The PDK used here is ASAP7 with modified .lib files: the timing, capacitance and power values were changed, while the .lef, .gds and wire RC files are unchanged. All results below are for the modified .lib, and differ from what the original PDK gives.

**config.mk**
```make
export PLATFORM = asap7
export DESIGN_NAME = imem_loader
export DESIGN_NICKNAME = d
export VERILOG_FILES = /design/src/rtl/imem_loader.sv
export SDC_FILE = /design/constraint.sdc
export NUM_CORES = 1
export LEC_CHECK = 0
export ABC_AREA = 1
export BC_NLDM_LIB_FILES = /design/modified/asap7sc7p5t_AO_RVT_FF_nldm_211120.lib /design/modified/asap7sc7p5t_INVBUF_RVT_FF_nldm_220122.lib /design/modified/asap7sc7p5t_OA_RVT_FF_nldm_211120.lib /design/modified/asap7sc7p5t_SIMPLE_RVT_FF_nldm_211120.lib /design/modified/asap7sc7p5t_SEQ_RVT_FF_nldm_220123.lib
export BUFFER_PORTS_ARGS = -buffer_cell BUFx4_ASAP7_75t_R
export CAP_MARGIN = 15
export CORE_UTILIZATION = 48
export CORNER = BC
export DETAILED_ROUTE_END_ITERATION = 16
export GPL_TIMING_DRIVEN = 1
export PLACE_DENSITY = 0.71
export SYNTH_ARGS = -nofsm -noshare
export SYNTH_HDL_FRONTEND = slang
export SYNTH_SLANG_ARGS = --single-unit
export TNS_END_PERCENT = 100
```
**constraint.sdc**
```tcl
# times in ps, capacitances in fF
create_clock -name Clk -period 210 [get_ports Clk]
set_clock_uncertainty 10 [all_clocks]
set_input_delay 21 -clock Clk [delete_from_list [all_inputs] [get_ports Clk]]
set_output_delay 21 -clock Clk [all_outputs]
set_load 2 [all_outputs]
```
**src/rtl/imem_loader.sv**
```systemverilog
// Boot-time instruction memory loader: length-prefixed byte stream into IMEM, holds core in reset.
// Optional trailing checksum byte enabled by IMEM_LOADER_CHECKSUM_EN.
module imem_loader #(
   parameter int unsigned ADDR_W = 5,
   parameter int unsigned DATA_W = 8
) (
   input  logic              Clk,
   input  logic              Reset,
   input  logic              In_Valid,
   input  logic [DATA_W-1:0] In_Data,
   output logic              In_Ready,
   output logic              Mem_WE,
   output logic [ADDR_W-1:0] Mem_Addr,
   output logic [DATA_W-1:0] Mem_WData,
   output logic              Cpu_Reset,
   output logic              Done,
   output logic              Error
);

   localparam int unsigned Depth = 1 << ADDR_W;

   typedef enum logic [2:0] {
      StIdle,
      StLoad,
`ifdef IMEM_LOADER_CHECKSUM_EN
      StCheck,
`endif
      StFlush,
      StDone,
      StErr
   } state_e;

   state_e              state_q, state_d;
   logic [ADDR_W-1:0]   last_q, last_d;
   logic [ADDR_W-1:0]   cnt_q, cnt_d;
   logic                we_q, we_d;
   logic [ADDR_W-1:0]   addr_q, addr_d;
   logic [DATA_W-1:0]   wdata_q, wdata_d;
   logic                accept;
`ifdef IMEM_LOADER_CHECKSUM_EN
   logic [DATA_W-1:0]   sum_q, sum_d;
`endif

   always_ff @(posedge Clk) begin
      if (Reset) begin
         state_q <= StIdle;
         last_q  <= '0;
         cnt_q   <= '0;
         we_q    <= 1'b0;
         addr_q  <= '0;
         wdata_q <= '0;
`ifdef IMEM_LOADER_CHECKSUM_EN
         sum_q   <= '0;
`endif
      end else begin
         state_q <= state_d;
         last_q  <= last_d;
         cnt_q   <= cnt_d;
         we_q    <= we_d;
         addr_q  <= addr_d;
         wdata_q <= wdata_d;
`ifdef IMEM_LOADER_CHECKSUM_EN
         sum_q   <= sum_d;
`endif
      end
   end

   always_comb begin
      In_Ready = 1'b0;
      if (!Reset) begin
         case (state_q)
            StIdle, StLoad: In_Ready = 1'b1;
`ifdef IMEM_LOADER_CHECKSUM_EN
            StCheck:        In_Ready = 1'b1;
`endif
            default:        In_Ready = 1'b0;
         endcase
      end
   end

   assign accept = In_Valid && In_Ready;

   always_comb begin
      state_d = state_q;
      last_d  = last_q;
      cnt_d   = cnt_q;
      we_d    = 1'b0;
      addr_d  = addr_q;
      wdata_d = wdata_q;
`ifdef IMEM_LOADER_CHECKSUM_EN
      sum_d   = sum_q;
`endif
      case (state_q)
         StIdle: begin
`ifdef IMEM_LOADER_CHECKSUM_EN
            sum_d = '0;
`endif
            if (accept) begin
               if (In_Data == '0 || 32'(In_Data) > Depth) begin
                  state_d = StErr;
               end else begin
                  // Store index of the final byte so N = Depth fits in ADDR_W bits
                  last_d  = ADDR_W'(In_Data - 1'b1);
                  cnt_d   = '0;
                  state_d = StLoad;
               end
            end
         end
         StLoad: begin
            if (accept) begin
               we_d    = 1'b1;
               addr_d  = cnt_q;
               wdata_d = In_Data;
               cnt_d   = cnt_q + 1'b1;
`ifdef IMEM_LOADER_CHECKSUM_EN
               sum_d   = sum_q + In_Data;
               if (cnt_q == last_q) state_d = StCheck;
`else
               if (cnt_q == last_q) state_d = StFlush;
`endif
            end
         end
`ifdef IMEM_LOADER_CHECKSUM_EN
         StCheck: begin
            if (accept) begin
               state_d = (DATA_W'(sum_q + In_Data) == '0) ? StDone : StErr;
            end
         end
`endif
         StFlush: state_d = StDone;
         StDone:  state_d = StDone;
         StErr:   state_d = StErr;
         default: state_d = StErr;
      endcase
   end

   assign Mem_WE    = we_q;
   assign Mem_Addr  = addr_q;
   assign Mem_WData = wdata_q;
   assign Done      = (state_q == StDone);
   assign Error     = (state_q == StErr);
   assign Cpu_Reset = (state_q != StDone);

endmodule

```
**asap7_excerpts/config.mk**
```make
# Some lines of asap7/config.mk
# The design's config.mk overrides what is set with ?=.
export DONT_USE_CELLS          = *x1p*_ASAP7* *xp*_ASAP7*
export DONT_USE_CELLS          += SDF* ICG*
export IO_PLACER_H             ?= M4
export IO_PLACER_V             ?= M5
export MIN_ROUTING_LAYER       ?= M2
export MIN_CLK_ROUTING_LAYER   ?= M4
export MAX_ROUTING_LAYER       ?= M7
```
**asap7_excerpts/tech.lef**
```lef
# Some lines of asap7/lef/asap7_tech_1x_201209.lef
LAYER M2
  TYPE ROUTING ;
  DIRECTION HORIZONTAL ;
  WIDTH 0.018 ;
  PITCH 0.045 0.036 ;
END M2
LAYER M3
  TYPE ROUTING ;
  DIRECTION VERTICAL ;
  PITCH 0.036 ;
  WIDTH 0.018 ;
END M3
LAYER M4
  TYPE ROUTING ;
  DIRECTION HORIZONTAL ;
  PITCH 0.048 ;
  WIDTH 0.024 ;
END M4
LAYER M5
  TYPE ROUTING ;
  DIRECTION VERTICAL ;
  PITCH 0.048 ;
  WIDTH 0.024 ;
END M5
LAYER M6
  TYPE ROUTING ;
  DIRECTION HORIZONTAL ;
  PITCH 0.064 ;
  WIDTH 0.032 ;
END M6
LAYER M7
  TYPE ROUTING ;
  DIRECTION VERTICAL ;
  PITCH 0.064 ;
  WIDTH 0.032 ;
  TYPE ROUTING ;
  DIRECTION VERTICAL ;
END M7
# Some lines of asap7/lef/asap7sc7p5t_28_R_1x_220121a.lef
SITE asap7sc7p5t
  CLASS CORE ;
  SIZE 0.054 BY 0.270 ;
END asap7sc7p5t
```
**asap7_excerpts/setRC.tcl**
```tcl
# Some lines of asap7/setRC.tcl
# Resistance in kohm and capacitance in fF, per um of wire. Final timing uses extracted values instead.
set_layer_rc -layer M2 -resistance 4.62311E-02 -capacitance 1.84542E-01
set_layer_rc -layer M3 -resistance 3.63251E-02 -capacitance 1.53955E-01
set_layer_rc -layer M4 -resistance 2.03083E-02 -capacitance 1.89434E-01
set_layer_rc -layer M5 -resistance 1.93005E-02 -capacitance 1.71593E-01
set_layer_rc -layer M6 -resistance 1.18619E-02 -capacitance 1.76146E-01
set_layer_rc -layer M7 -resistance 1.25311E-02 -capacitance 1.47030E-01
set_wire_rc -signal -resistance 3.23151E-02 -capacitance 1.73323E-01
set_wire_rc -clock -resistance 5.13971E-02 -capacitance 1.44549E-01
```
**asap7_excerpts/modified/cells.lib**
```liberty
/* modified .lib (not the original values) */
/* An excerpt, not the whole library; the values are the modified ones that the flow read. Cells:
   for some kinds of gate, the type with the most total area after synthesis of the first run. It
   also covers part of the worst setup path after synthesis of the first run. Some of that path's
   arcs have their delay table, with only the index points near the path's slews and loads. The
   other tables are samples, cut to their first index points. Units and nominal conditions, the same
   in each file, are given once. Other cells, attributes and tables are omitted. */
/* /design/modified/asap7sc7p5t_AO_RVT_FF_nldm_211120.lib (modified) */
library (asap7sc7p5t_AO_RVT_FF_nldm_211120) {
  delay_model : table_lookup;
  capacitive_load_unit (1,ff);
  leakage_power_unit : "1pW";
  time_unit : "1ps";
  voltage_unit : "1V";
  input_threshold_pct_fall : 50;
  input_threshold_pct_rise : 50;
  nom_voltage : 0.77;
  output_threshold_pct_fall : 50;
  output_threshold_pct_rise : 50;
  slew_lower_threshold_pct_fall : 10;
  slew_lower_threshold_pct_rise : 10;
  slew_upper_threshold_pct_fall : 90;
  slew_upper_threshold_pct_rise : 90;
  lu_table_template (delay_template_7x7_x1) {
    variable_1 : input_net_transition;
    variable_2 : total_output_net_capacitance;
  }
  cell (AOI21x1_ASAP7_75t_R) {
    area : 0.11664;
    leakage_power () {
      value : 70.2896;
    }
    pin (Y) {
      direction : output;
      function : "(!A1 * !B) + (!A2 * !B)";
      max_capacitance : 23.04;
      timing () {
        related_pin : "A2";
        timing_sense : negative_unate;
        timing_type : combinational;
        cell_rise (delay_template_7x7_x1) {
          index_1 ("5, 10");
          index_2 ("0.36, 0.72");
          values ( \
            "6.08952, 6.96987", \
            "7.14431, 8.07342" \
          );
        }
      }
    }
    pin (A1) {
      direction : input;
      capacitance : 1.06622;
    }
    pin (A2) {
      direction : input;
      capacitance : 0.937202;
    }
    pin (B) {
      direction : input;
      capacitance : 1.06779;
    }
  }
}
/* /design/modified/asap7sc7p5t_INVBUF_RVT_FF_nldm_220122.lib (modified) */
library (asap7sc7p5t_INVBUF_RVT_FF_nldm_211120) {
  lu_table_template (delay_template_7x7_x1) {
    variable_1 : input_net_transition;
    variable_2 : total_output_net_capacitance;
  }
  cell (BUFx12f_ASAP7_75t_R) {
    area : 0.26244;
    pin (Y) {
      direction : output;
      function : "A";
      max_capacitance : 368.64;
      timing () {
        related_pin : "A";
        timing_sense : positive_unate;
        timing_type : combinational;
        cell_fall (delay_template_7x7_x1) {
          index_1 ("5, 10");
          index_2 ("5.76, 11.52, 23.04");
          values ( \
            "6.49356, 7.41942, 8.96415", \
            "7.34304, 8.26959, 9.82604" \
          );
        }
      }
    }
    pin (A) {
      direction : input;
      capacitance : 1.95131;
    }
  }
  cell (BUFx2_ASAP7_75t_R) {
    area : 0.0729;
    leakage_power () {
      value : 73.062;
    }
    pin (Y) {
      direction : output;
      function : "A";
      max_capacitance : 92.16;
    }
    pin (A) {
      direction : input;
      capacitance : 0.432782;
    }
  }
  cell (INVx1_ASAP7_75t_R) {
    area : 0.04374;
    leakage_power () {
      value : 25.7668;
    }
    pin (Y) {
      direction : output;
      function : "!A";
      max_capacitance : 46.08;
    }
    pin (A) {
      direction : input;
      capacitance : 0.615344;
    }
  }
  cell (INVx3_ASAP7_75t_R) {
    area : 0.0729;
    pin (Y) {
      direction : output;
      function : "!A";
      max_capacitance : 92.16;
      timing () {
        related_pin : "A";
        timing_sense : negative_unate;
        timing_type : combinational;
        cell_fall (delay_template_7x7_x1) {
          index_1 ("10, 20, 40");
          index_2 ("1.44, 2.88, 5.76");
          values ( \
            "3.46706, 4.59622, 6.38925", \
            "4.30167, 5.84829, 8.21427", \
            "5.33735, 7.36739, 10.5526" \
          );
        }
      }
    }
    pin (A) {
      direction : input;
      capacitance : 1.7635;
    }
  }
  cell (INVx4_ASAP7_75t_R) {
    area : 0.08748;
    pin (Y) {
      direction : output;
      function : "!A";
      max_capacitance : 184.32;
      timing () {
        related_pin : "A";
        timing_sense : negative_unate;
        timing_type : combinational;
        cell_fall (delay_template_7x7_x1) {
          index_1 ("20, 40");
          index_2 ("2.88, 5.76, 11.52");
          values ( \
            "5.06237, 7.06051, 10.1387", \
            "6.33422, 9.03354, 13.1415" \
          );
        }
      }
    }
    pin (A) {
      direction : input;
      capacitance : 2.33397;
    }
  }
}
/* /design/modified/asap7sc7p5t_OA_RVT_FF_nldm_211120.lib (modified) */
library (asap7sc7p5t_OA_RVT_FF_nldm_211120) {
  lu_table_template (delay_template_7x7_x1) {
    variable_1 : input_net_transition;
    variable_2 : total_output_net_capacitance;
  }
  power_lut_template (power_template_7x7_x1) {
    variable_1 : input_transition_time;
    variable_2 : total_output_net_capacitance;
  }
  cell (OAI21x1_ASAP7_75t_R) {
    area : 0.11664;
    leakage_power () {
      value : 57.692;
    }
    pin (Y) {
      direction : output;
      function : "(!A1 * !A2) + (!B)";
      max_capacitance : 46.08;
      timing () {
        related_pin : "A1";
        timing_sense : negative_unate;
        timing_type : combinational;
        cell_rise (delay_template_7x7_x1) {
          index_1 ("5, 10");
          index_2 ("0.72, 1.44, 2.88");
          values ( \
            "4.49822, 5.62862, 7.81573", \
            "5.38642, 6.49909, 8.69288" \
          );
        }
      }
      internal_power () {
        related_pin : "B";
        when : "(!A1 * A2)";
        rise_power (power_template_7x7_x1) {
          index_1 ("5, 10, 20");
          index_2 ("0.72, 1.44");
          values ( \
            "0.605247, 0.61695", \
            "0.591226, 0.598288", \
            "0.591393, 0.596753" \
          );
        }
      }
    }
    pin (A1) {
      direction : input;
      capacitance : 1.0905;
    }
    pin (A2) {
      direction : input;
      capacitance : 0.94945;
    }
    pin (B) {
      direction : input;
      capacitance : 1.21342;
    }
  }
}
/* /design/modified/asap7sc7p5t_SIMPLE_RVT_FF_nldm_211120.lib (modified) */
library (asap7sc7p5t_SIMPLE_RVT_FF_nldm_250407) {
  lu_table_template (delay_template_7x7) {
    variable_1 : input_net_transition;
    variable_2 : total_output_net_capacitance;
  }
  power_lut_template (power_template_7x7) {
    variable_1 : input_transition_time;
    variable_2 : total_output_net_capacitance;
  }
  cell (AND3x1_ASAP7_75t_R) {
    area : 0.08748;
    cell_leakage_power : 41.9135;
    leakage_power () {
      value : 41.9135;
    }
    pin (Y) {
      direction : output;
      function : "(A * B * C)";
      max_capacitance : 46.08;
      timing () {
        related_pin : "A";
        timing_sense : positive_unate;
        timing_type : combinational;
        cell_rise (delay_template_7x7) {
          index_1 ("5, 10");
          index_2 ("0.72, 1.44");
          values ( \
            "16.1947, 18.8268", \
            "17.4858, 20.1032" \
          );
        }
      }
    }
    pin (A) {
      direction : input;
      capacitance : 0.516124;
    }
    pin (B) {
      direction : input;
      capacitance : 0.483833;
    }
    pin (C) {
      direction : input;
      capacitance : 0.509879;
    }
  }
  cell (NAND2x2_ASAP7_75t_R) {
    area : 0.1458;
    cell_leakage_power : 110.996;
    leakage_power () {
      value : 110.996;
    }
    pin (Y) {
      direction : output;
      function : "(!A) + (!B)";
      max_capacitance : 92.16;
      timing () {
        related_pin : "B";
        timing_sense : negative_unate;
        timing_type : combinational;
        cell_rise (delay_template_7x7) {
          index_1 ("5, 10, 20, 40");
          index_2 ("2.88, 5.76, 11.52, 23.04");
          values ( \
            "7.85152, 11.5628, 18.7561, 32.9758", \
            "9.33897, 13.0679, 20.3092, 34.5793", \
            "12.0573, 16.1987, 23.4639, 37.7717", \
            "15.9058, 21.3419, 29.8572, 44.2343" \
          );
        }
      }
    }
    pin (A) {
      direction : input;
      capacitance : 1.6163;
    }
    pin (B) {
      direction : input;
      capacitance : 1.71076;
    }
  }
  cell (NOR2x1_ASAP7_75t_R) {
    area : 0.08748;
    cell_leakage_power : 32.111;
    leakage_power () {
      value : 32.111;
    }
    pin (Y) {
      direction : output;
      function : "(!A * !B)";
      max_capacitance : 46.08;
      internal_power () {
        related_pin : "B";
        rise_power (power_template_7x7) {
          index_1 ("5, 10, 20");
          index_2 ("0.72, 1.44, 2.88");
          values ( \
            "0.745955, 0.763194, 0.777059", \
            "0.726788, 0.741084, 0.759924", \
            "0.723401, 0.730655, 0.74267" \
          );
        }
      }
    }
    pin (A) {
      direction : input;
      capacitance : 1.24196;
    }
    pin (B) {
      direction : input;
      capacitance : 1.25878;
    }
  }
  cell (NOR2x2_ASAP7_75t_R) {
    area : 0.1458;
    pin (Y) {
      direction : output;
      function : "(!A * !B)";
      max_capacitance : 92.16;
      timing () {
        related_pin : "B";
        timing_sense : negative_unate;
        timing_type : combinational;
        cell_fall (delay_template_7x7) {
          index_1 ("5, 10, 20, 40");
          index_2 ("2.88, 5.76");
          values ( \
            "5.01021, 7.27519", \
            "5.97137, 8.26267", \
            "7.50945, 10.2354", \
            "9.52257, 13.0864" \
          );
        }
      }
    }
    pin (A) {
      direction : input;
      capacitance : 2.40347;
    }
    pin (B) {
      direction : input;
      capacitance : 2.5383;
    }
  }
  cell (XNOR2x2_ASAP7_75t_R) {
    area : 0.16038;
    cell_leakage_power : 162.083;
    leakage_power () {
      value : 162.083;
    }
    pin (Y) {
      direction : output;
      function : "(A * B) + (!A * !B)";
      max_capacitance : 92.16;
      timing () {
        related_pin : "A";
        timing_sense : non_unate;
        timing_type : combinational;
        cell_rise (delay_template_7x7) {
          index_1 ("5, 10, 20");
          index_2 ("1.44, 2.88, 5.76");
          values ( \
            "16.3809, 18.1721, 21.3881", \
            "17.2937, 19.0892, 22.3019", \
            "18.8912, 20.6844, 23.9054" \
          );
        }
      }
    }
    pin (A) {
      direction : input;
      capacitance : 1.19046;
    }
    pin (B) {
      direction : input;
      capacitance : 1.11577;
    }
  }
}
/* /design/modified/asap7sc7p5t_SEQ_RVT_FF_nldm_220123.lib (modified) */
library (asap7sc7p5t_SEQ_RVT_FF_nldm_220123) {
  lu_table_template (delay_template_7x7) {
    variable_1 : input_net_transition;
    variable_2 : total_output_net_capacitance;
  }
  power_lut_template (passive_power_template_7x1) {
    variable_1 : input_transition_time;
  }
  cell (DFFHQNx1_ASAP7_75t_R) {
    area : 0.2916;
    leakage_power () {
      value : 177.824;
    }
    pin (QN) {
      direction : output;
      function : "IQN";
      max_capacitance : 46.08;
      timing () {
        related_pin : "CLK";
        timing_sense : non_unate;
        timing_type : rising_edge;
        cell_fall (delay_template_7x7) {
          index_1 ("5, 10");
          index_2 ("1.44, 2.88, 5.76");
          values ( \
            "24.3365, 28.2645, 34.2893", \
            "25.3756, 29.3046, 35.3287" \
          );
        }
      }
    }
    pin (CLK) {
      direction : input;
      capacitance : 0.412388;
      internal_power () {
        when : "(!D * !QN)";
        fall_power (passive_power_template_7x1) {
          index_1 ("5, 10, 20");
          values ( \
            "0.686142, 0.680603, 0.675674" \
          );
        }
      }
    }
    pin (D) {
      direction : input;
      capacitance : 0.490866;
    }
    ff (IQN,IQNN) {
      clocked_on : "CLK";
      next_state : "!D";
    }
  }
}
```
(results with the modified .lib)
### The excerpt's cells in the synthesized netlist of the first run

Instances and area
* DFFHQNx1: number 27, total area 7.873 um^2
* OAI21x1: number 37, total area 4.316 um^2
* NOR2x1: number 26, total area 2.274 um^2
* INVx1: number 47, total area 2.056 um^2
* AOI21x1: number 13, total area 1.516 um^2
* BUFx2: number 9, total area 0.656 um^2
* XNOR2x2: number 4, total area 0.642 um^2
* BUFx12f: number 2, total area 0.525 um^2
* NAND2x2: number 3, total area 0.437 um^2
* AND3x1: number 2, total area 0.175 um^2
* NOR2x2: number 1, total area 0.146 um^2
* INVx4: number 1, total area 0.087 um^2
* INVx3: number 1, total area 0.073 um^2
* types not in the excerpt (10): number 23, total area 3.033 um^2
* all cells: number 196, total area 23.809 um^2

### Worst setup path after synthesis of the first run, arc by arc

OpenSTA, ideal clock, no wires.

* kind: register -> register
* launch clock arrival: 0.0 ps

Arcs
* DFFHQNx1: timing arc CLK -> QN, transitions rise -> fall, slew at the input 0.0 ps, fanout 3, output load 3.28 fF, arc delay 28.1 ps, output arrival 28.1 ps
* NAND2x2: timing arc B -> Y, transitions fall -> rise, slew at the input 18.1 ps, fanout 4, output load 4.82 fF, arc delay 14.3 ps, output arrival 42.3 ps
* INVx3: timing arc A -> Y, transitions rise -> fall, slew at the input 18.0 ps, fanout 1, output load 1.71 fF, arc delay 4.4 ps, output arrival 46.7 ps
* NAND2x2: timing arc B -> Y, transitions fall -> rise, slew at the input 5.1 ps, fanout 2, output load 3.15 fF, arc delay 8.2 ps, output arrival 55.0 ps
* NOR2x2: timing arc B -> Y, transitions rise -> fall, slew at the input 13.3 ps, fanout 3, output load 4.11 fF, arc delay 7.5 ps, output arrival 62.5 ps
* NAND2x2: timing arc B -> Y, transitions fall -> rise, slew at the input 9.8 ps, fanout 9, output load 9.87 fF, arc delay 18.2 ps, output arrival 80.7 ps
* INVx4: timing arc A -> Y, transitions rise -> fall, slew at the input 33.4 ps, fanout 2, output load 2.90 fF, arc delay 5.9 ps, output arrival 86.6 ps
* BUFx12f: timing arc A -> Y, transitions fall -> fall, slew at the input 7.4 ps, fanout 10, output load 10.49 fF, arc delay 7.7 ps, output arrival 94.3 ps
* BUFx12f: timing arc A -> Y, transitions fall -> fall, slew at the input 4.7 ps, fanout 10, output load 8.92 fF, arc delay 6.9 ps, output arrival 101.2 ps
* AOI21x1: timing arc A2 -> Y, transitions fall -> rise, slew at the input 4.3 ps, fanout 1, output load 0.49 fF, arc delay 6.3 ps, output arrival 107.5 ps

* data arrival time: 107.5 ps
* data required time: 189.6 ps
* path slack: 82.2 ps

(results with the modified .lib)
==> results.py, run 1 <==
metrics = {
    "run_status": {
        "status": "finished, final reports clean",
    },
    "placement": {
        "hpwl_um": 284.6,
        "place_congestion": 0.5030,
        "port_buffers": 28,
        "pre_cts_ws_ps": 64.92,
    },
    "sta": {
        "rsz0062_at_grt": "false",
        "fmax_ghz": 6.696,
        "fin_crit_ps": 149.3,
        "finalWorstSetupSlack_ps": 60.66,
        "slew_violations": 0,
        "hold_violations": 0,
        "slew_headroom_pct": 86.60,
        "finalSetupViolations": 0,
        "fin_crit_sh_pct": 71.11,
        "holdWs_ps": 1.086,
        "setup-tns-final_ps": 0,
        "tightest_slew_ps": 42.89,
    },
    "cts": {
        "cts_root_buffer": "BUFx2",
        "cts.reportedPaths.clkPinSlew_ps": 16,
        "clk_latency_ps": 18,
        "cts_sinks": 27,
        "cts_inserted_buffers": 3,
        "cts_tree": "done",
        "htree_levels": 1,
        "cts_max_path_buffers": 2,
        "post-cts-setup-buffers": 0,
    },
    "power_and_ir_drop": {
        "p_per_area_nw_per_um2": 14710,
        "irDropWorstVdd_uv": 3066,
        "leakage_uw": 0.01409,
    },
    "routing": {
        "via_per_inst": 5.397,
        "antenna_left": 0,
        "drt_pass1_iterations": 2,
        "drtIter0Drc": 1,
        "wl_per_cell_um": 1.281,
        "m2_length_um": 128,
        "wl_m4_um": 24,
        "highest_layer": "M5",
        "wl_um": 342,
        "vias": 1441,
        "m3_wirelength_um": 175,
        "drc": 0,
    },
    "worst_setup_path": {
        "worstPathRequired_ps": 216,
        "path_cells": "NAND2x2 > INVx3 > NAND2x2 > NOR2x2 > NAND2x2 > INVx4 > OAI21x1 > INVx1 > OAI21x1 > INVx1",
        "cp-start-kind": "flop",
        "max_stage_delay_ps": 37,
        "cpMostUsedCell": "NAND2x2",
        "slowest_stage": "DFFHQNx1",
        "endpoint_kind": "flop",
        "worst-setup-path-type": "flop to flop",
        "crit_fanout": 20,
        "cp.arrival_ps": 155,
    },
    "die": {
        "start_util_pct": 50.64,
        "coreArea_um2": 47.02,
        "rows": 25,
        "die_x_um": 9.042,
        "ios": 29,
        "die_h_um": 9.042,
        "dieArea_um2": 81.76,
    },
    "global_route": {
        "grt_max_degree": 28,
        "grt.overflow.total": 0,
        "grt_pass1_wl_um": 593,
        "grt_usage_pct": 5.783,
        "grt_pass1_vias": 1454,
    },
    "yosys": {
        "synth_area_um2": 23.81,
        "synth.avg_cell_area_um2": 0.1215,
        "syn_inst": 196,
        "yosys_warnings": 1,
        "ys_ff_latch": 27,
        "yosysSeqAreaShare_pct": 33.07,
        "synth_cell_types": 23,
        "synth_fp_nets": 207,
    },
    "final_layout": {
        "drive_gt1_share_pct": 23.96,
        "area_growth_pct": 14.02,
        "final_common_cell": "INVx1",
        "num_antenna_cells": 0,
        "final_cell_mix": "47 x INVx1, 37 x OAI21x1, 28 x BUFx4",
        "fillerInstances": 247,
        "nets": 229,
    },
    "min_path": {
        "hp-class": "input port to flop",
    },
    "run": {
        "drv_cap": 0,
    },
}
## critical path, delay by kind of cell (launching register included)
| family | cells | cell delay, ps |
|---|---|---|
| DFF | 1 | 37 |
| and+or+nand+nor | 4 | 54 |
| buffers and inverters | 4 | 29 |
| AOI/OAI and AO/OA | 2 | 10 |
## metrics by stage
step | utilization (%) | total power, µW | cell area (µm²) | instances
final | 57.74 | 399.3 | 27.15 | 267
after detailed placement | 56.99 | 324.2 | 26.80 | 262
after global placement | 56.99 | 322.4 | 26.80 | 262
after floorplan | - | 299.6 | 23.81 | 196
after global routing | 57.74 | 410.1 | 27.15 | 267
after CTS | 57.74 | 401.9 | 27.15 | 267
## repair_timing
action,CTS,global route
hold buffers,1,0
resized for setup,0,0
hold endpoints to repair,1,0
## sequential cells by signal, summed over array words and instances, names as in the netlist
register   flops
state_q        3
Mem_WE         1
cnt_q          5
last_q         5
Mem_Addr       5
Mem_WData      8
## cell type report
type,count,area (µm²),share of cell area [%]
clock buffers,3,0.2187,0.8056
well taps,50,1.458,5.371
multi-input cells,106,12.19,44.90
inverters,51,2.420,8.915
repair buffers,29,2.931,10.79
flip-flops and latches,27,7.873,29.00
clock inverters,1,0.05832,0.2148
## power breakdown
part / internal [µW] / switching, µW
combinational: 56.9 / 60.5
clock: 30.9 / 50.9
sequential: 194 / 6.04
## cells by family after synthesis
group | count (synthesis) | synth area share, %
AO/OA/AOI/OAI | 54 | 26.21
XOR/XNOR | 8 | 5.389
buffers and inverters | 63 | 15.74
flip-flops | 27 | 33.07
AND/OR/NAND/NOR | 44 | 19.60
## per-layer routing
layer  up-vias  global-route usage (%)
M7           -                       0
M5           0                   2.126
M2         744                   11.30
M3          47                   12.32
M1         631                       -
M4          19                   2.292
M6           0                       0
## cell usage after synthesis
cell       n  area, µm²
INVx8      1     0.1458
BUFx2      9     0.6561
OA211x2    1     0.1166
NOR2x2     1     0.1458
INVx2      1    0.05832
DFFHQNx1  27      7.873
INVx1     47      2.056
BUFx12f    2     0.5249
AOI21x1   13      1.516
NAND2x1    4     0.3499
NOR3x1     7      1.123
AO21x1     1    0.08748
OA21x2     2     0.2041
NAND3x1    1     0.1604
AND3x1     2     0.1750
NAND2x2    3     0.4374
XNOR2x2    4     0.6415
INVx3      1    0.07290
XOR2x2     4     0.6415
BUFx6f     1     0.1458
NOR2x1    26      2.274
INVx4      1    0.08748
OAI21x1   37      4.316
## final timing paths
| check | from | endpoint | slack (ps) | cells after the start |
|---|---|---|---|---|
| max reg2reg | state_q[2] | cnt_q[0] | 61 | 10 |
| min reg2reg | Mem_WData[5] | Mem_WData[5] | 15 | 1 |
| min | In_Data[7] | Mem_WData[7] | 1 | 3 |
| max | state_q[2] | cnt_q[0] | 61 | 10 |
Note: power is estimated with default switching activity, not from simulation.
==> run 2: changes to the inputs <==
Settings changed: ABC_AREA 1 to 0, PLACE_DENSITY 0.71 to 0.72.
Clock period 210 ps to 152 ps, I/O delays scaled along.
(results with the modified .lib)
==> results.py, run 2 <==
metrics = {
    "sta": {
        "rsz0062_at_grt": "false",
        "fmax_ghz": 7.550,
        "setup-tns-final_ps": 0,
        "finalWorstSetupSlack_ps": 19.55,
        "fin_crit_ps": 132.5,
        "slew_violations": 0,
        "hold_violations": 0,
        "fin_crit_sh_pct": 87.14,
        "finalSetupViolations": 0,
        "tightest_slew_ps": 41.00,
        "slew_headroom_pct": 87.19,
    },
    "yosys": {
        "synth_cell_types": 25,
        "yosysMostFrequentCell": "INVx1",
        "ys_ff_latch": 27,
        "yosysSeqAreaShare_pct": 38.22,
        "synth_top_area_cell": "DFFHQNx1",
        "ys_top_cells_by_count": "29 x INVx1, 27 x DFFHQNx1, 16 x OA211x2",
        "yosys_warnings": 1,
        "async_reset_ff_share_pct": 0,
        "synth_area_leaders": "DFFHQNx1 38%, OA211x2 9.1%, INVx1 6.2%",
        "synth_area_um2": 20.60,
        "synth.avg_cell_area_um2": 0.1241,
        "syn_inst": 166,
        "synth_fp_nets": 177,
        "synth_flop_cell": "DFFHQNx1",
        "netlist.area_leader.share_pct": 38.22,
    },
    "final_layout": {
        "final_common_cell": "INVx1",
        "stdcell_area_um2": 25.56,
        "seq_area_um2": 7.873,
        "final_cells": 249,
        "multi_input_area_um2": 10.44,
        "final_cell_mix": "29 x INVx1, 28 x BUFx4, 27 x DFFHQNx1",
        "fillerInstances": 207,
        "drive_gt1_share_pct": 42.86,
        "area_growth_pct": 24.06,
        "num_antenna_cells": 0,
        "nets": 215,
        "largest_reg_flops": 8,
    },
    "cts": {
        "cts_max_path_buffers": 2,
        "cts.reportedPaths.clkPinSlew_ps": 16,
        "post-cts-setup-buffers": 0,
        "htree_levels": 1,
        "cts_tree": "done",
        "clk_latency_ps": 18,
        "cts_sinks": 27,
        "cts_inserted_buffers": 3,
        "cts_root_buffer": "BUFx2",
    },
    "die": {
        "coreArea_um2": 40.24,
        "ios": 29,
        "start_util_pct": 51.20,
        "die_x_um": 8.551,
        "rows": 23,
        "die_h_um": 8.551,
        "dieArea_um2": 73.12,
    },
    "global_route": {
        "grt_pass1_vias": 1443,
        "grt_max_degree": 17,
        "grt_usage_pct": 6.462,
        "grtUsagem2_pct": 13.67,
        "grt-busiest-layer": "M2",
        "use_m4_pct": 1.589,
        "grt.overflow.total": 0,
        "grt_pass1_wl_um": 621,
        "use_m3_pct": 13.09,
    },
    "run_status": {
        "status": "finished, final reports clean",
    },
    "worst_setup_path": {
        "crit_fanout": 4,
        "slowest_stage": "DFFHQNx1",
        "worst-setup-path-type": "flop to flop",
        "cp-start-kind": "flop",
        "crit_family": "simple AND/OR/NAND/NOR gates",
        "path_cells": "INVx1 > AO22x1 > OR4x1 > OR4x1 > AOI211x1",
        "cpMostUsedCell": "OR4x1",
        "endpoint_kind": "flop",
        "crit_buf_inv": 1,
        "cp.arrival_ps": 134,
        "worstPathRequired_ps": 154,
        "max_stage_delay_ps": 29,
    },
    "routing": {
        "drc": 0,
        "wl_per_cell_um": 1.466,
        "antenna_left": 0,
        "drtIter0Drc": 33,
        "drt_pass1_iterations": 2,
        "vias": 1502,
        "wl_um": 365,
        "via_per_inst": 6.032,
    },
    "placement": {
        "dp.cells": 234,
        "placed_cell_area_um2": 24.48,
        "pre_cts_ws_ps": 8.261,
        "port_buffers": 28,
        "hpwl_um": 286.2,
        "place_congestion": 0.4781,
    },
    "run": {
        "drv_cap": 0,
    },
    "power_and_ir_drop": {
        "leakage_uw": 0.01555,
        "irDropWorstVdd_uv": 8995,
        "p_per_area_nw_per_um2": 29300,
        "total_power_uw": 748.9,
    },
    "min_path": {
        "hp-class": "input port to flop",
    },
}
## run 2: timing repair
item | in CTS | in global routing
endpoints found under the hold margin | 14 | 2
gates resized for setup | 0 | 0
hold buffers | 10 | 1
## run 2: layer usage
metal | share of wire [%] | wire length, µm
M4 | 6.3 | 23
M2 | 38 | 140
M6 | 0 | 0
M7 | 0 | 0
M5 | 5.2 | 19
M3 | 50 | 182
## run 2: through the flow
step           utilization (%)  hold WS [ps]
4_1_cts                  63.33        0.3245
2_1_floorplan                -         10.64
5_1_grt                  63.51         3.613
3_3_place_gp             60.83         14.28
6_report                 63.51         4.862
3_5_place_dp             60.83         14.36
## run 2: final cells by class
cell class	instances	area share, %
multi-input combinational	96	40.84
sequential	27	30.80
timing repair buffer	47	17.06
tap	46	5.248
inverter	29	4.963
clock buffer	3	0.8557
clock inverter	1	0.2282
## run 2: where the power goes
group | total [µW] | internal [µW] | switching, µW
clock | 111 | 42.7 | 68.3
sequential | 309 | 291 | 17.9
combinational | 329 | 202 | 127
total | 749 | 535 | 214
## run 2: kinds of logic (layout without fill, tap and decap cells)
group                     after synthesis  in the layout  share of synthesized area, %
and+or+nand+nor                        38             38                         17.62
xor gates and xnor gates                5              5                         3.892
AOI/OAI and AO/OA                      53             53                         29.16
buffers and inverters                  43             80                         11.11
DFF                                    27             27                         38.22
## run 2: final timing paths
kind / startpoint / to / slack (ps) / depth (start not counted)
setup / recovery: cnt_q[1] / state_q[1] / 20 / 5
hold / removal: In_Data[7] / Mem_WData[7] / 5 / 3
setup reg to reg: cnt_q[1] / state_q[1] / 20 / 5
hold reg to reg: state_q[2] / state_q[2] / 19 / 1
## run 2: worst min-delay path, delay by kind of cell
kind	cells	cell delay, ps
buffers and inverters	2	14
AO/OA/AOI/OAI	1	12
==> run 3: changes to the inputs <==
Settings changed: SETUP_SLACK_MARGIN set to 50.0.
(results with the modified .lib)
==> results.py, run 3 (synthesis results as in run 2) <==
metrics = {
    "cts": {
        "clk_latency_ps": 19,
        "cts_tree": "done",
        "cts_sinks": 27,
        "cts.reportedPaths.clkPinSlew_ps": 18,
        "htree_levels": 1,
        "cts_root_buffer": "BUFx2",
        "cts_inserted_buffers": 3,
        "cts_max_path_buffers": 2,
    },
    "global_route": {
        "grt_max_degree": 19,
        "grt.overflow.total": 0,
        "grt_usage_pct": 8.375,
        "grt_pass1_vias": 1650,
        "grt_pass1_wl_um": 808,
    },
    "sta": {
        "fin_crit_ps": 124.1,
        "fin_crit_sh_pct": 81.67,
        "finalSetupViolations": 0,
        "setup-tns-final_ps": 0,
        "slew_headroom_pct": 91.23,
        "finalWorstSetupSlack_ps": 27.87,
        "tightest_slew_ps": 28.05,
        "rsz0062_at_grt": "true",
        "hold_violations": 0,
        "slew_violations": 0,
        "fmax_ghz": 8.056,
    },
    "placement": {
        "place_congestion": 0.4741,
        "port_buffers": 28,
        "hpwl_um": 302.3,
        "pre_cts_ws_ps": 3.393,
        "placed_cell_area_um2": 24.54,
    },
    "power_and_ir_drop": {
        "pwr-share-comb_pct": 56.3,
        "p_per_area_nw_per_um2": 32660,
        "power.switching_uw": 273.3,
        "p_int_uw": 713.7,
        "irDropWorstVdd_uv": 14000,
        "total_power_uw": 987.0,
        "p_clk_share_pct": 12.6,
        "leakage_uw": 0.02092,
        "p_sw_share_pct": 27.69,
        "pwr-share-seq_pct": 31.1,
    },
    "final_layout": {
        "drive_gt1_share_pct": 56.30,
        "largest_reg_flops": 8,
        "final_cell_mix": "31 x BUFx3, 24 x DFFHQNx1, 24 x INVx1",
        "nets": 250,
        "num_antenna_cells": 0,
        "final_util_pct": 75.11,
        "area_growth_pct": 46.71,
        "stdcell_area_um2": 30.22,
        "final_common_cell": "BUFx3",
    },
    "routing": {
        "drtIter0Drc": 46,
        "drt_pass1_iterations": 2,
        "drc": 0,
        "wl_per_cell_um": 1.796,
        "wl_um": 510,
        "vias": 1822,
        "antenna_left": 0,
        "m3_wirelength_um": 266,
        "via_per_inst": 6.415,
        "wl_m4_um": 46,
        "m2_length_um": 184,
    },
    "die": {
        "start_util_pct": 51.20,
        "die_x_um": 8.551,
        "dieArea_um2": 73.12,
        "coreArea_um2": 40.24,
        "rows": 23,
        "ios": 29,
        "die_h_um": 8.551,
    },
    "worst_setup_path": {
        "worstPathRequired_ps": 155,
        "cp-start-kind": "flop",
        "crit_fanout": 2,
        "path_cells": "INVx1 > AO22x1 > OR4x1 > OR4x1 > AOI211x1",
        "cpMostUsedCell": "OR4x1",
        "cp.arrival_ps": 127,
        "worst-setup-path-type": "flop to flop",
        "rr_worst_depth": 5,
        "cp.depth": 5,
        "r2r_slack_ps": 28,
        "endpoint_kind": "flop",
        "slowest_stage": "DFFHQNx1",
        "crit_family": "simple AND/OR/NAND/NOR gates",
        "crit_buf_inv": 1,
        "max_stage_delay_ps": 28,
    },
    "min_path": {
        "hp-class": "input port to flop",
        "worstHoldPathCells": 3,
    },
    "run": {
        "drv_cap": 0,
    },
    "run_status": {
        "status": "finished, final reports clean",
    },
}
## run 3: changes by cell type in the layout (fill, tap and decap cells not counted), sizes merged
| cell | previous run | this run |
|---|---|---|
| NAND3 | 1 | 2 |
| BUF | 50 | 84 |
## run 3: stage by stage
stage	hold slack [ps]	cells
floorplan	10.64	166
global placement	14.24	231
detailed placement	14.20	231
CTS	1.293	276
global route	0.9242	284
finish	1.098	284
## run 3: worst paths after layout
| check | start | endpoint |
|---|---|---|
| setup / recovery | last_q[3] | state_q[1] |
| hold / removal | In_Data[2] | Mem_WData[2] |
| setup reg to reg | last_q[3] | state_q[1] |
| hold reg to reg | state_q[2] | state_q[2] |
## run 3: power groups by stage
stage	Combinational, µW	Sequential (µW)	Clock (µW)
floorplan	269	306	0
global placement	308	324	0
detailed placement	310	325	0
CTS	512	307	123
global route	568	307	130
finish	556	307	125
## run 3: repair_timing
action                                  in CTS  in global routing
endpoints found under the setup margin      31                 31
setup buffers                               31                  7
gates resized for setup                     27                  6
hold buffers                                 9                  0
endpoints found under the hold margin       15                  0
pin swaps                                   20                 20
cloned                                       1                  1
## run 3: layout make-up
cell class,count,area [µm²]
sequential,27,7.917
multi-input combinational,97,11.14
tap,46,1.341
clock buffer,3,0.2187
clock inverter,1,0.1021
timing repair buffer,81,8.165
inverter,29,1.341
fill,178,10.02
## run 3: worst register-to-register path, stage by stage, from the launching register on
cell	delay, ps
DFFHQNx1	28
INVx1	5
AO22x1	16
OR4x1	25
OR4x1	23
AOI211x1	10
## run 3: metal layers
metal | share of wire, % | GRT usage, % | vias to the layer above
M1 | - | - | 702
M2 | 36 | 17.93 | 954
M3 | 52 | 18.69 | 145
M4 | 9.0 | 1.589 | 21
M5 | 2.4 | 1.833 | 0
M6 | 0 | 0 | 0
M7 | 0 | 0 | -
